==> src/rtl/alu_seq_core_if.sv <==
// Request/response bundle for alu_seq_core: valid/ready request carrying operands,
// valid/ready response carrying the result, flags and completed-operation count.
interface alu_seq_core_if #(
  parameter int unsigned WIDTH = 4,
  parameter int unsigned SEL_W = 4,
  parameter int unsigned CNT_W = 8
);
  logic             req_valid;
  logic             req_ready;
  logic [WIDTH-1:0] a;
  logic [WIDTH-1:0] b;
  logic             c_in;
  logic [SEL_W-1:0] select;
  logic             rsp_valid;
  logic             rsp_ready;
  logic [WIDTH-1:0] y;
  logic             c_out;
  logic             illegal;
  logic [CNT_W-1:0] op_count;

  modport master (
    output req_valid, a, b, c_in, select, rsp_ready,
    input  req_ready, rsp_valid, y, c_out, illegal, op_count
  );

  modport slave (
    input  req_valid, a, b, c_in, select, rsp_ready,
    output req_ready, rsp_valid, y, c_out, illegal, op_count
  );
endinterface

==> src/rtl/alu_seq_core.sv <==
// Handshaked ALU: single-cycle arithmetic/logic ops, iterative one-bit-per-cycle shifts,
// result held until the sink takes it, plus a wrapping count of completed responses.
module alu_seq_core #(
  parameter int unsigned WIDTH = 4,
  parameter int unsigned SEL_W = 4,
  parameter int unsigned CNT_W = 8
) (
  input logic           i_clk,
  input logic           i_rst_n,
  alu_seq_core_if.slave bus
);
  localparam int unsigned ShW = $clog2(WIDTH);

  typedef enum logic [1:0] {StIdle, StExec, StShift, StResp} state_e;

  state_e           r_state, w_state_nxt;
  logic [WIDTH-1:0] r_a, r_b, r_y, w_y_nxt, w_y_alu;
  logic             r_cin, r_cout, r_ill, w_cout_nxt, w_ill_nxt, w_cout_alu, w_ill_alu;
  logic [SEL_W-1:0] r_sel;
  logic [ShW-1:0]   r_cnt, w_cnt_nxt;
  logic [CNT_W-1:0] r_ops;
  logic             w_accept, w_is_shift, w_rsp_hs;
  logic [WIDTH:0]   w_sum, w_a_ext, w_b_ext, w_nb_ext, w_cin_ext, w_ones_ext;

  assign w_accept   = bus.req_valid && (r_state == StIdle);
  assign w_is_shift = (bus.select == SEL_W'(7));
  assign w_rsp_hs   = (r_state == StResp) && bus.rsp_ready;

  assign w_a_ext    = {1'b0, r_a};
  assign w_b_ext    = {1'b0, r_b};
  assign w_nb_ext   = {1'b0, ~r_b};
  assign w_cin_ext  = {{WIDTH{1'b0}}, r_cin};
  assign w_ones_ext = {1'b0, {WIDTH{1'b1}}};

  // Arithmetic is done at WIDTH+1 bits so the top bit is the carry out.
  always_comb begin
    w_sum      = '0;
    w_y_alu    = '0;
    w_cout_alu = 1'b0;
    w_ill_alu  = 1'b0;
    case (r_sel)
      SEL_W'(0): w_sum = w_a_ext + w_cin_ext;
      SEL_W'(1): w_sum = w_a_ext + w_b_ext + w_cin_ext;
      SEL_W'(2): w_sum = w_a_ext + w_nb_ext + w_cin_ext;
      SEL_W'(3): w_sum = r_cin ? w_b_ext : (w_a_ext + w_ones_ext);
      SEL_W'(4): w_y_alu = r_a & r_b;
      SEL_W'(5): w_y_alu = r_cin ? (r_a ^ r_b) : (r_a | r_b);
      SEL_W'(6): w_y_alu = ~r_a;
      SEL_W'(8): w_y_alu = '0;
      default:   w_ill_alu = 1'b1;
    endcase
    if (r_sel <= SEL_W'(3)) begin
      w_y_alu    = w_sum[WIDTH-1:0];
      w_cout_alu = w_sum[WIDTH];
    end
  end

  always_comb begin
    w_state_nxt = r_state;
    w_y_nxt     = r_y;
    w_cout_nxt  = r_cout;
    w_ill_nxt   = r_ill;
    w_cnt_nxt   = r_cnt;
    case (r_state)
      StIdle: begin
        if (w_accept) begin
          // Shifts work in place on r_y, so preload it with the operand.
          w_y_nxt     = bus.a;
          w_cout_nxt  = 1'b0;
          w_ill_nxt   = 1'b0;
          w_cnt_nxt   = bus.b[ShW-1:0];
          w_state_nxt = w_is_shift ? StShift : StExec;
        end
      end
      StExec: begin
        w_y_nxt     = w_y_alu;
        w_cout_nxt  = w_cout_alu;
        w_ill_nxt   = w_ill_alu;
        w_state_nxt = StResp;
      end
      StShift: begin
        if (r_cnt == '0) begin
          w_state_nxt = StResp;
        end else begin
          w_y_nxt   = r_cin ? (r_y >> 1) : (r_y << 1);
          w_cnt_nxt = r_cnt - ShW'(1);
        end
      end
      StResp: begin
        if (bus.rsp_ready) w_state_nxt = StIdle;
      end
      default: w_state_nxt = StIdle;
    endcase
  end

  always_ff @(posedge i_clk) begin
    if (!i_rst_n) begin
      r_state <= StIdle;
      r_a     <= '0;
      r_b     <= '0;
      r_cin   <= 1'b0;
      r_sel   <= '0;
      r_y     <= '0;
      r_cout  <= 1'b0;
      r_ill   <= 1'b0;
      r_cnt   <= '0;
      r_ops   <= '0;
    end else begin
      r_state <= w_state_nxt;
      r_y     <= w_y_nxt;
      r_cout  <= w_cout_nxt;
      r_ill   <= w_ill_nxt;
      r_cnt   <= w_cnt_nxt;
      if (w_accept) begin
        r_a   <= bus.a;
        r_b   <= bus.b;
        r_cin <= bus.c_in;
        r_sel <= bus.select;
      end
      if (w_rsp_hs) r_ops <= r_ops + CNT_W'(1);
    end
  end

  assign bus.req_ready = (r_state == StIdle);
  assign bus.rsp_valid = (r_state == StResp);
  assign bus.y         = r_y;
  assign bus.c_out     = r_cout;
  assign bus.illegal   = r_ill;
  assign bus.op_count  = r_ops;
endmodule
==> src/flat_wrapper.sv <==
// flat-port wrapper written by rule: the top's interface ports become plain ports
module alu_seq_core_flat 
#(
  parameter int unsigned WIDTH = 4,
  parameter int unsigned SEL_W = 4,
  parameter int unsigned CNT_W = 8
)
  (i_clk, i_rst_n, bus_req_valid, bus_a, bus_b, bus_c_in, bus_select, bus_rsp_ready, bus_req_ready, bus_rsp_valid, bus_y, bus_c_out, bus_illegal, bus_op_count);
  alu_seq_core_if #(.WIDTH(WIDTH), .SEL_W(SEL_W), .CNT_W(CNT_W)) bus_i ();
  input logic i_clk;
  input logic i_rst_n;
  input wire logic [$bits(bus_i.req_valid)-1:0] bus_req_valid;
  input wire logic [$bits(bus_i.a)-1:0] bus_a;
  input wire logic [$bits(bus_i.b)-1:0] bus_b;
  input wire logic [$bits(bus_i.c_in)-1:0] bus_c_in;
  input wire logic [$bits(bus_i.select)-1:0] bus_select;
  input wire logic [$bits(bus_i.rsp_ready)-1:0] bus_rsp_ready;
  output wire logic [$bits(bus_i.req_ready)-1:0] bus_req_ready;
  output wire logic [$bits(bus_i.rsp_valid)-1:0] bus_rsp_valid;
  output wire logic [$bits(bus_i.y)-1:0] bus_y;
  output wire logic [$bits(bus_i.c_out)-1:0] bus_c_out;
  output wire logic [$bits(bus_i.illegal)-1:0] bus_illegal;
  output wire logic [$bits(bus_i.op_count)-1:0] bus_op_count;
  assign bus_i.req_valid = bus_req_valid;
  assign bus_i.a = bus_a;
  assign bus_i.b = bus_b;
  assign bus_i.c_in = bus_c_in;
  assign bus_i.select = bus_select;
  assign bus_i.rsp_ready = bus_rsp_ready;
  assign bus_req_ready = bus_i.req_ready;
  assign bus_rsp_valid = bus_i.rsp_valid;
  assign bus_y = bus_i.y;
  assign bus_c_out = bus_i.c_out;
  assign bus_illegal = bus_i.illegal;
  assign bus_op_count = bus_i.op_count;
  alu_seq_core #(.WIDTH(WIDTH), .SEL_W(SEL_W), .CNT_W(CNT_W)) u_core (.i_clk(i_clk), .i_rst_n(i_rst_n), .bus(bus_i));
endmodule
==> config.mk <==
export PLATFORM = ihp-sg13g2
export DESIGN_NAME = alu_seq_core_flat
export DESIGN_NICKNAME = d
export VERILOG_FILES = /design/src/rtl/alu_seq_core_if.sv /design/src/rtl/alu_seq_core.sv /design/src/flat_wrapper.sv
export SDC_FILE = /design/constraint.sdc
export NUM_CORES = 1
export LEC_CHECK = 0
export BUFFER_PORTS_ARGS = -buffer_cell sg13g2_buf_2
export CAP_MARGIN = 10
export CORE_ASPECT_RATIO = 1.5
export CORE_MARGIN = 25
export CORE_UTILIZATION = 37
export DETAILED_ROUTE_END_ITERATION = 8
export PLACE_DENSITY = 0.63
export SLEW_MARGIN = 30
export SYNTH_ARGS = -nofsm -noshare
export SYNTH_HDL_FRONTEND = slang
export SYNTH_SLANG_ARGS = --single-unit
==> constraint.sdc <==
create_clock -name i_clk -period 1.5 [get_ports i_clk]
set_input_delay 0.15 -clock i_clk [delete_from_list [all_inputs] [get_ports i_clk]]
set_output_delay 0.15 -clock i_clk [all_outputs]
set_load 0.005 [all_outputs]
**Word level (Yosys, flattened, before mapping)**

Index checks and enable logic that the tools add are counted.

- Bitwise logic cells: 5
- Shifts and indexed selects: 0
- Divide/modulo/power cells: 0
- $lt $le $gt $ge: 1
- Reduce and logical (&&, ||, !) cells: 13
- Muxes and demuxes: 22
- Add/subtract/negate cells: 8
- Multipliers: 0
- Eq/ne operators: 15

Operators with widths:

| operator | count |
|---|---|
| one-hot mux 4 bit (3 select lines) | 2 |
| two-way mux 4 bit | 5 |
| one-hot mux 5 bit (4 select lines) | 1 |
| equality test 4 x 3 -> 1 bit (second input constant) | 4 |
| two-way mux 2 bit | 6 |
| adder 4 x 4 -> 5 bit | 2 |
| adder 5 x 1 -> 5 bit | 2 |
| AND reduction 3 bit | 3 |
| adder 8 x 1 -> 8 bit (second input constant) | 1 |
| equality test 4 x 2 -> 1 bit (second input constant) | 2 |
| inverter 4 bit | 2 |
| one-hot mux 2 bit (4 select lines) | 1 |
| OR reduction 8 bit | 1 |
| adder 4 x 1 -> 5 bit | 1 |
| adder 4 x 4 -> 5 bit (second input constant) | 1 |
| two-way mux 5 bit | 1 |
| AND 4 bit | 1 |
| equality test 2 bit (second input constant) | 2 |
| equality test 4 x 1 -> 1 bit (second input constant) | 1 |
| equality test 4 bit (second input constant) | 1 |
| <= comparator 4 x 2 -> 1 bit (second input constant) | 1 |
| zero test 2 bit | 2 |
| zero test 4 bit | 1 |
| != test 2 x 1 -> 1 bit (second input constant) | 2 |
| 12 further kinds | 18 |

- Bits in latches: 0
- RAM bits: 0
- Memories: 0
- ROM bits: 0
- Input bits: 17
- Register bits after elaboration: 31

**Logic depth before layout (Yosys ltp)**

Gate-level depths: netlist of the first run.

- Depth in word-level cells: 6
- Gate-level depth with buffers: 8
- Mapped depth without buffers: 6

**Least setup slack after synthesis of the first run**

No wires, ideal clock.

- Path type: register -> register
- Start: reg u_core.r_state[1]
- End: reg u_core.r_ops[7], in the netlist u_core.bus.op_count[7]
- Slack: 0.392 ns
- Cell stages (with the launch flop): 8
- Data required time: 1.378 ns
- Buffers on the path: 1
- Arrival time: 0.986 ns
- Path through: dfrbpq_1 > buf_8 > and4_1 > and3_1 > and2_2 > nand4_1 > xor2_1 > nor2_1

- Longest elaborated chain between the ends: 2

RTL lines:

| element | RTL line | RTL |
|---|---|---|
| start, declared | alu_seq_core.sv:16 | `state_e r_state, w_state_nxt;` |
| start signal, assigned | alu_seq_core.sv:98 | `r_state <= StIdle;` |
| start signal, assigned | alu_seq_core.sv:109 | `r_state <= w_state_nxt;` |
| equality test 2 bit | alu_seq_core.sv:27 | `assign w_rsp_hs = (r_state == StResp) && bus.rsp_ready;` |
| logical AND 1 bit | alu_seq_core.sv:27 |  |
| end signal, assigned | alu_seq_core.sv:120 | `if (w_rsp_hs) r_ops <= r_ops + CNT_W'(1);` |
| end, declared | alu_seq_core.sv:21 | `logic [CNT_W-1:0] r_ops;` |

No other way between the ends.
A chain may end at the register's enable or synchronous reset.

**Worst setup path in the final report of the first run**

- Start: reg u_core.r_cin
- End: reg u_core.r_y[2], in the netlist u_core.bus.y[2]

- Longest elaborated chain between the ends: 4
- Elaborated cells between the ends (all ways): 11

RTL lines:

| element | RTL line | RTL |
|---|---|---|
| start, declared | alu_seq_core.sv:18 | `logic r_cin, r_cout, r_ill, w_cout_nxt, w_ill_nxt, w_cout_alu, w_ill_alu;` |
| start signal, assigned | alu_seq_core.sv:117 | `r_cin <= bus.c_in;` |
| adder 5 x 1 -> 5 bit (tied with other cells) | alu_seq_core.sv:44 | `SEL_W'(2): w_sum = w_a_ext + w_nb_ext + w_cin_ext;` |
| one-hot mux 5 bit (4 select lines) or one-hot mux 4 bit (3 select lines) (tied branches) | alu_seq_core.sv:41 | `case (r_sel)` |
| two-way mux 4 bit | alu_seq_core.sv:52 | `if (r_sel <= SEL_W'(3)) begin` |
| one-hot mux 4 bit (3 select lines) * | alu_seq_core.sv:64 | `case (r_state)` |
| end signal, assigned | alu_seq_core.sv:110 | `r_y <= w_y_nxt;` |
| end, declared | alu_seq_core.sv:17 | `logic [WIDTH-1:0] r_a, r_b, r_y, w_y_nxt, w_y_alu;` |

Every way passes the cells marked *; elsewhere a longest branch is shown, timed or not. The select of a mux whose other input is x is not followed.

==> flow_summary.ini, run 1 <==
[routing]
firstDrtPassIters = 4
detail_route.wl_per_cell_um = 25.2
drt_iter0_markers = 225
vias = 2645
wirelength_mm = 10.5
wl_metal3_mm = 3.58
drc = 0
wl_metal2_mm = 5.84
vias_per_cell = 6.36
route.metal4.wl_mm = 1.08
ant_nets = 0

[status]
status = completed

[pwr]
power_density_mw_per_mm2 = 406
max-vdd-ir-drop_uv = 3910
power_leakage_nw = 427

[placed_design]
place_ws_ns = 0.174
dpl.hpwl_mm = 8.66
gp_congestion = 0.482
placed_cells = 406
io_buffer_count = 32

[sta]
rsz0062_at_grt = no
finalCritPeriodShare_pct = 88.4
fmax_ghz = 0.754
finalHoldViolations = 0
fin_ws_ns = 0.173
setup_tns_ns = 0
drv_fanout = 0
finClkSkew_ns = 0.00904
max_slew_margin_pct = 89.1
whs_ns = 0.0981
slew_violations = 0
finalCriticalPeriod_ns = 1.33
setup_viol = 0
worst_pin_slew_ns = 0.274

[clock_tree]
post_cts_resized = 0
cts_tree = done
clk_pin_slew_ns = 0.04
clkSinkCount = 31
ctsHoldBuffers = 0
cts_setup_buffers = 0
htree_levels = 3
cts-root-buf = buf_4
clockBufferDepth = 2
cts_buffers = 9
worstSkewPairLatency_ns = 0.23

[global_routing]
grt_max_degree = 9
antenna_found_initial = 0
grt_overflow = 0
grt_pass1_wl_mm = 16.4
grt_util_all_layers_pct = 5.80
grt_pass1_vias = 2441

[layout]
syn2layout_area_growth_pct = 14.6
fin_nets = 434
diodes = 0
n_fill_cell = 778
layout-drive-gt1-share_pct = 11.1
instances_no_fill = 416

[logic_synthesis]
synth_cell_types = 34
ys_seq_area_share_pct = 33.9
synth_compound_area_share_pct = 19.6
avgSynthCellArea_um2 = 13.6
synth-xor-area-share_pct = 6.48
synth_cells = 330
synth_comb_area_leader = simple AND/OR/NAND/NOR gates
yosys.area_share.simple_pct = 29.3
muxShareOfSynthArea_pct = 2.84
ys_seq_elements = 31
synthesis.area_mm2 = 0.00448
yosys_warnings = 1

[worst_hold_path]
hp-class = input pin to register

[die]
core-area_mm2 = 0.0118
start_util_pct = 37.9
placementRows = 35
io_pins = 33
die_h_um = 185
fp.dieArea_mm2 = 0.0258
die_w_um = 140
tapCellCount = 0

[critical_path]
cp-start-kind = register
critPathArrivalTime_ns = 1.40
cp-end-kind = register
crit_type = register to register
crit_fanout = 8
critPathRequiredTime_ns = 1.58

[job]
maxCapViolCount = 0
==> synthesized netlist by cell type <==
cell type	instances	area share, %
xnor2_1	10	3.2
mux2_1	7	2.8
nor4_1	4	0.97
nand2_1	30	4.9
a21o_1	5	1.4
or3_1	2	0.57
buf_4	3	0.97
nor3_1	8	1.6
inv_2	1	0.16
or4_1	3	0.97
a21oi_1	36	7.3
dfrbpq_1	31	34
nand3_1	21	4.3
and2_1	7	1.4
and3_1	4	1.1
nand2b_1	10	2.0
nor2b_1	6	1.2
a22oi_1	10	2.4
tiehi	1	0.16
nor2_2	1	0.24
buf_8	3	1.6
buf_1	8	1.3
inv_1	11	1.3
nand3b_1	4	1.1
buf_2	12	2.4
o21ai_1	24	4.9
xor2_1	10	3.2
and4_1	2	0.65
nand4_1	8	1.9
a221oi_1	11	3.6
and2_2	1	0.24
nor2_1	33	5.3
nor2b_2	1	0.28
or2_1	2	0.41
==> layout by cell type, fill, tap and decap left out, types with 11 or more instances in the layout <==
master	count
a221oi_1	11
nand3_1	21
tiehi	31
nand2_1	30
dfrbpq_1	31
buf_1	39
buf_2	33
o21ai_1	24
nor2_1	33
inv_1	12
a21oi_1	36
==> through the flow <==
step / area [µm²] / power [mW] / utilization (%)
final: 5130 / 2.09 / 43.5
after global routing: 5130 / 2.19 / 43.5
after CTS: 5130 / 2.10 / 43.5
after detailed placement: 5000 / 1.67 / 42.3
after global placement: 5000 / 1.67 / 42.3
after floorplan: 4700 / 1.55 / -
==> where the power goes <==
part | internal [mW] | total, mW | switching [mW]
Combinational | 0.176 | 0.432 | 0.256
Clock | 0.221 | 0.422 | 0.201
Sequential | 1.19 | 1.23 | 0.0467
Total | 1.58 | 2.09 | 0.504
==> layout make-up <==
type | count | area [µm²] | share of cell area, %
flip-flops and latches | 31 | 1520 | 29.6
tie cells | 31 | 225 | 4.38
inverters | 12 | 67.1 | 1.31
clock inverters | 1 | 5.44 | 0.106
multi-input cells | 260 | 2610 | 50.7
repair buffers | 72 | 582 | 11.3
clock buffers | 9 | 131 | 2.54
==> cells by family after synthesis <==
logic type / after synthesis
and+or+nand+nor: 147
AOI/OAI and AO/OA: 86
buffers and inverters: 38
DFF: 31
xor gates and xnor gates: 20
muxes: 7
other: 1
==> worst paths after layout <==
path | cells after the start | slack [ns] | from | end
setup / recovery | 7 | 0.17 | u_core.r_cin | u_core.bus.y[2]
hold reg to reg | 2 | 0.33 | u_core.bus.c_out | u_core.bus.c_out
setup reg to reg | 7 | 0.17 | u_core.r_cin | u_core.bus.y[2]
hold / removal | 3 | 0.1 | bus_c_in | u_core.r_cin
==> per-layer routing <==
metal / part of all wire (%) / track usage [%] / vias up
Metal1: - / - / 1328
Metal3: 34 / 6.74 / 120
Metal5: 0 / 0 / -
Metal2: 56 / 17.6 / 1197
Metal4: 10 / 0.325 / 0
==> flip-flops by register name, summed over array words and instances, names as in the netlist, 2 cells and up <==
| signal | flops |
|---|---|
| u_core.r_state | 2 |
| u_core.r_b | 4 |
| u_core.bus.op_count | 8 |
| u_core.r_a | 4 |
| u_core.r_sel | 4 |
| u_core.bus.y | 4 |
| u_core.r_cnt | 2 |
==> worst max-delay path, stage by stage (launching register included) <==
cell and delay [ns]:
dfrbpq_1 0.27, buf_1 0.21, nand2b_1 0.08, nand4_1 0.08, and4_1 0.18, o21ai_1 0.08, a221oi_1 0.18, a221oi_1 0.09
(Power assumes the default switching activity.)
==> run 2, diff against run 1 <==
- ABC_AREA: default -> 1
- CTS_CLUSTER_DIAMETER: default -> 100
- PLACE_DENSITY: 0.63 -> 0.64
==> flow_summary.ini, run 2 <==
[status]
status = completed

[clock_tree]
worstSkewPairLatency_ns = 0.22
post_cts_resized = 0
clkSinkCount = 31
htree_levels = 3
cts-root-buf = buf_4
cts_tree = done
ctsHoldBuffers = 0
clk_pin_slew_ns = 0.04
clockBufferDepth = 2
cts_buffers = 9
cts_setup_buffers = 0

[layout]
final_core_util_pct = 44.7
multiInputGateArea_mm2 = 0.00199
fin_nets = 392
fin_area_mm2 = 0.00449
layout-drive-gt1-share_pct = 18.2
mostFrequentLayoutCells = 37 x nand2_1, 36 x inv_1, 34 x a21oi_1
n_fill_cell = 661
regArea_mm2 = 0.00152
diodes = 0
syn2layout_area_growth_pct = 15.9
final_common_cell = nand2_1
largest_register_ffs = 8
instances_no_fill = 374

[global_routing]
grt_util_all_layers_pct = 5.24
grt_pass1_vias = 2077
antenna_found_initial = 0
grt_overflow = 0
grt_max_degree = 9
grt_pass1_wl_mm = 13.5

[pwr]
swShare_pct = 29.1
power_density_mw_per_mm2 = 549
pwr-share-clk_pct = 16.9
pwr-share-comb_pct = 27.9
pwr-share-seq_pct = 55.2
p_int_mw = 1.75
netSwitchingPower_mw = 0.716
max-vdd-ir-drop_uv = 11600
finalPower_mw = 2.46
power_leakage_nw = 358

[logic_synthesis]
synth_comb_area_leader = simple AND/OR/NAND/NOR gates
yosys_warnings = 1
synth_compound_area_share_pct = 18.5
muxShareOfSynthArea_pct = 0
synth_cell_types = 30
yosysTopAreaCell = dfrbpq_1
synth-xor-area-share_pct = 1.88
synth_commonest_cells = 37 x nand2_1, 35 x inv_1, 34 x a21oi_1, 31 x dfrbpq_1, 31 x o21ai_1
ys_seq_elements = 31
synth_top_flop_cell = dfrbpq_1
ys_seq_area_share_pct = 39.3
synth_area_leaders = dfrbpq_1 39%, a21oi_1 8.0%, o21ai_1 7.3%
synth_top_area_share_pct = 39.3
yosysMostFrequentCell = nand2_1
synth_cells = 299
synthesis.area_mm2 = 0.00387
avgSynthCellArea_um2 = 12.9
yosys.area_share.simple_pct = 31.1

[critical_path]
cp_slowest_cell = dfrbpq_1
cp_num_cells = 12
cpPeakStageDelay_ns = 0.24
critPathArrivalTime_ns = 1.39
crit_fanout = 6
rr_worst_depth = 12
cp-end-kind = register
cp_common_cell = nand2_1
cp_top_family = simple AND/OR/NAND/NOR gates
critPathRequiredTime_ns = 1.59
crit_buf_inv = 1
cp-start-kind = register
path_cells = buf_1 -> xor2_1 -> nand2_1 -> nand2_1 -> nand2_2 -> nand2_2 -> nand2_2 -> nand3_1 -> nand3_1 -> nand2_1 -> nand2_1 -> a21oi_1
crit_type = register to register

[sta]
rsz0062_at_grt = no
fmax_ghz = 0.768
slew_violations = 0
setup_viol = 0
drv_fanout = 0
worst_pin_slew_ns = 0.273
finalCritPeriodShare_pct = 86.8
setup_tns_ns = 0
max_slew_margin_pct = 89.1
finClkSkew_ns = 0.00400
finalHoldViolations = 0
finalCriticalPeriod_ns = 1.30

[job]
maxCapViolCount = 0

[die]
io_pins = 33
die_w_um = 133
start_util_pct = 38.5
tapCellCount = 0
fp.dieArea_mm2 = 0.0234
placementRows = 32
die_h_um = 175
core-area_mm2 = 0.0100

[routing]
vias_per_cell = 5.69
drt_iter0_markers = 170
ant_nets = 0
drc = 0
wirelength_mm = 8.37
vias = 2127
detail_route.wl_per_cell_um = 22.4
firstDrtPassIters = 4

[placed_design]
dpl.hpwl_mm = 6.99
place_area_mm2 = 0.00435
placed_cells = 364
gp_congestion = 0.506
io_buffer_count = 32

[worst_hold_path]
hold_depth = 3
hp-class = input pin to register
## run 2: worst paths after layout
check                                   startpoint            endpoint  slack, ns
worst max register to register       u_core.r_a[0]    u_core.bus.c_out       0.20
worst max-delay path                 u_core.r_a[0]    u_core.bus.c_out       0.20
worst min register to register  u_core.bus.illegal  u_core.bus.illegal       0.31
worst min-delay path                       i_rst_n     u_core.r_cnt[0]       0.12
## run 2: area by class of cell
cell class	instances	area share, %
Timing Repair Buffer	45	8.74
Clock buffer	9	2.91
Inverter	39	4.89
Tie cell	31	5.02
Clock inverter	1	0.121
Sequential cell	31	33.9
Multi-Input combinational cell	218	44.5
## run 2: power groups by stage
stage	clock, mW	combinational (mW)	sequential (mW)
floorplan	0	0.518	1.34
finish	0.417	0.689	1.36
global placement	0	0.679	1.37
global route	0.468	0.785	1.37
CTS	0.431	0.690	1.36
detailed placement	0	0.685	1.37
## run 2: routing by layer
metal	share of wire [%]	wire [µm]	GRT usage, %	vias to the layer above
Metal1	-	-	-	1149
Metal2	59	4940	15.4	926
Metal3	36	3010	6.55	52
Metal4	5.0	418	0	0
Metal5	0	0	0	-
## run 2: metrics by stage
| step | worst slack [ns] | hold WS, ns |
|---|---|---|
| floorplan | 0.419 | 0.259 |
| global placement | 0.268 | 0.297 |
| detailed placement | 0.230 | 0.303 |
| CTS | 0.211 | 0.105 |
| global route | 0.0421 | 0.105 |
| finish | 0.198 | 0.119 |
## run 2: logic make-up (layout without fill, tap and decap cells)
group,after synthesis,after routing
buffers and inverters,49,94
other,1,31
xor gates and xnor gates,5,5
and+or+nand+nor,139,139
DFF,31,31
AOI/OAI and AO/OA,74,74
## run 2: tightest hold or removal path, delay by kind of cell
| kind | cells | cell delay, ns |
|---|---|---|
| AOI/OAI and AO/OA | 2 | 0.07 |
| buffers and inverters | 1 | 0.08 |
==> run 3, diff against run 2 <==
--- a/config.mk
+++ b/config.mk
@@ -12,5 +12,5 @@
 export CORE_MARGIN = 25
 export CORE_UTILIZATION = 37
-export CTS_CLUSTER_DIAMETER = 100
+export CTS_CLUSTER_DIAMETER = 30
 export DETAILED_ROUTE_END_ITERATION = 8
 export PLACE_DENSITY = 0.64
==> constraint.sdc (replaced) <==
create_clock -name i_clk -period 1.5 [get_ports i_clk]
set_input_delay 0.45 -clock i_clk [delete_from_list [all_inputs] [get_ports i_clk]]
set_output_delay 0.45 -clock i_clk [all_outputs]
set_load 0.005 [all_outputs]
==> flow_summary.ini, run 3 (synthesis results as in run 2) <==
[layout]
diodes = 0
n_fill_cell = 665
syn2layout_area_growth_pct = 15.8
mostFrequentLayoutCells = 37 x nand2_1, 36 x inv_1, 34 x a21oi_1
fin_nets = 391
final_common_cell = nand2_1
layout-drive-gt1-share_pct = 18.5
largest_register_ffs = 8

[die]
core-area_mm2 = 0.0100
tapCellCount = 0
fp.dieArea_mm2 = 0.0234
die_w_um = 133
die_h_um = 175
placementRows = 32
io_pins = 33
start_util_pct = 38.5

[clock_tree]
cts_setup_buffers = 0
cts_buffers = 9
cts_tree = done
worstSkewPairLatency_ns = 0.22
htree_levels = 3
clkSinkCount = 31
post_cts_resized = 0
ctsHoldBuffers = 0
clockBufferDepth = 2
cts-root-buf = buf_4
clk_pin_slew_ns = 0.04

[routing]
firstDrtPassIters = 4
vias = 2127
vias_per_cell = 5.70
route.metal4.wl_um = 317
detail_route.wl_per_cell_um = 21.6
wirelength_mm = 8.07
ant_nets = 0
wl_metal2_mm = 4.88
wl_metal3_mm = 2.87
drc = 0
drt_iter0_markers = 103

[critical_path]
cp-start-kind = register
crit_fanout = 8
cp-end-kind = register
critPathArrivalTime_ns = 1.37
crit_type = register to register
critPathRequiredTime_ns = 1.59

[sta]
setup_tns_ns = 0
slew_violations = 0
rsz0062_at_grt = no
finalCriticalPeriod_ns = 1.28
whs_ns = 0.309
worst_pin_slew_ns = 0.278
finClkSkew_ns = 0.00541
max_slew_margin_pct = 88.9
setup_viol = 0
fmax_ghz = 0.781
finalHoldViolations = 0
finalCritPeriodShare_pct = 85.3
drv_fanout = 0

[global_routing]
grt_pass1_vias = 2079
grt_util_all_layers_pct = 5.06
grt_max_degree = 9
grt_overflow = 0
antenna_found_initial = 0
grt_pass1_wl_mm = 13.2

[pwr]
power_leakage_nw = 358
max-vdd-ir-drop_uv = 10100
power_density_mw_per_mm2 = 550

[placed_design]
dpl.hpwl_mm = 6.77
io_buffer_count = 32
gp_congestion = 0.492

[job]
maxCapViolCount = 0

[worst_hold_path]
hp-class = register to register

[status]
status = completed
==> run 3: cell count changes in the layout (fill, tap and decap cells not counted) <==
| cell | before | now |
|---|---|---|
| buf_1 | 12 | 10 |
| buf_2 | 32 | 33 |
==> run 3: metal layers <==
metal	track usage [%]	vias up	share of wire [%]
Metal5	0	-	0
Metal4	0	0	3.9
Metal3	6.60	62	36
Metal2	14.5	923	60
Metal1	-	1142	-
==> run 3: worst max-delay path, stage by stage, from the launching register on <==
cell and delay (ns):
dfrbpq_1 0.25, buf_1 0.13, nor3_1 0.20, a21oi_1 0.13, o21ai_1 0.07, nand2_1 0.06
nor2b_1 0.08, nor2b_1 0.07, nand2_1 0.04, nand2_1 0.07, a21oi_2 0.07
==> run 3: area by class of cell <==
| class | count | area [µm²] | share of cell area (%) |
|---|---|---|---|
| Clock buffer | 9 | 131 | 2.92 |
| Sequential cell | 31 | 1520 | 33.9 |
| Multi-Input combinational cell | 218 | 1990 | 44.5 |
| Clock inverter | 1 | 5.44 | 0.122 |
| Timing Repair Buffer | 44 | 386 | 8.63 |
| Inverter | 39 | 220 | 4.90 |
| Tie cell | 31 | 225 | 5.02 |
==> run 3: final timing paths <==
check             slack, ns  cells past startpoint          endpoint        startpoint
setup reg to reg       0.22                     10   u_core.bus.y[3]     u_core.r_a[0]
hold reg to reg        0.31                      2  u_core.bus.c_out  u_core.bus.c_out
hold / removal         0.31                      2  u_core.bus.c_out  u_core.bus.c_out
setup / recovery       0.22                     10   u_core.bus.y[3]     u_core.r_a[0]
==> run 3: per-stage QoR <==
| step | util (%) | power [mW] | instance area [µm²] | instances | setup slack [ns] |
|---|---|---|---|---|---|
| final | 44.6 | 2.46 | 4480 | 373 | 0.220 |
| after global routing | 44.6 | 2.62 | 4480 | 373 | 0.0453 |
| after CTS | 44.6 | 2.48 | 4480 | 373 | 0.223 |
| after detailed placement | 43.2 | 2.05 | 4340 | 363 | 0.0666 |
| after global placement | 43.2 | 2.05 | 4340 | 363 | 0.0863 |
| after floorplan | - | 1.86 | 4090 | 329 | 0.213 |
==> run 3: power breakdown <==
part / total [mW] / switching [mW] / internal [mW]
Combinational: 0.687 / 0.439 / 0.248
Clock: 0.419 / 0.198 / 0.221
Sequential: 1.36 / 0.0760 / 1.28
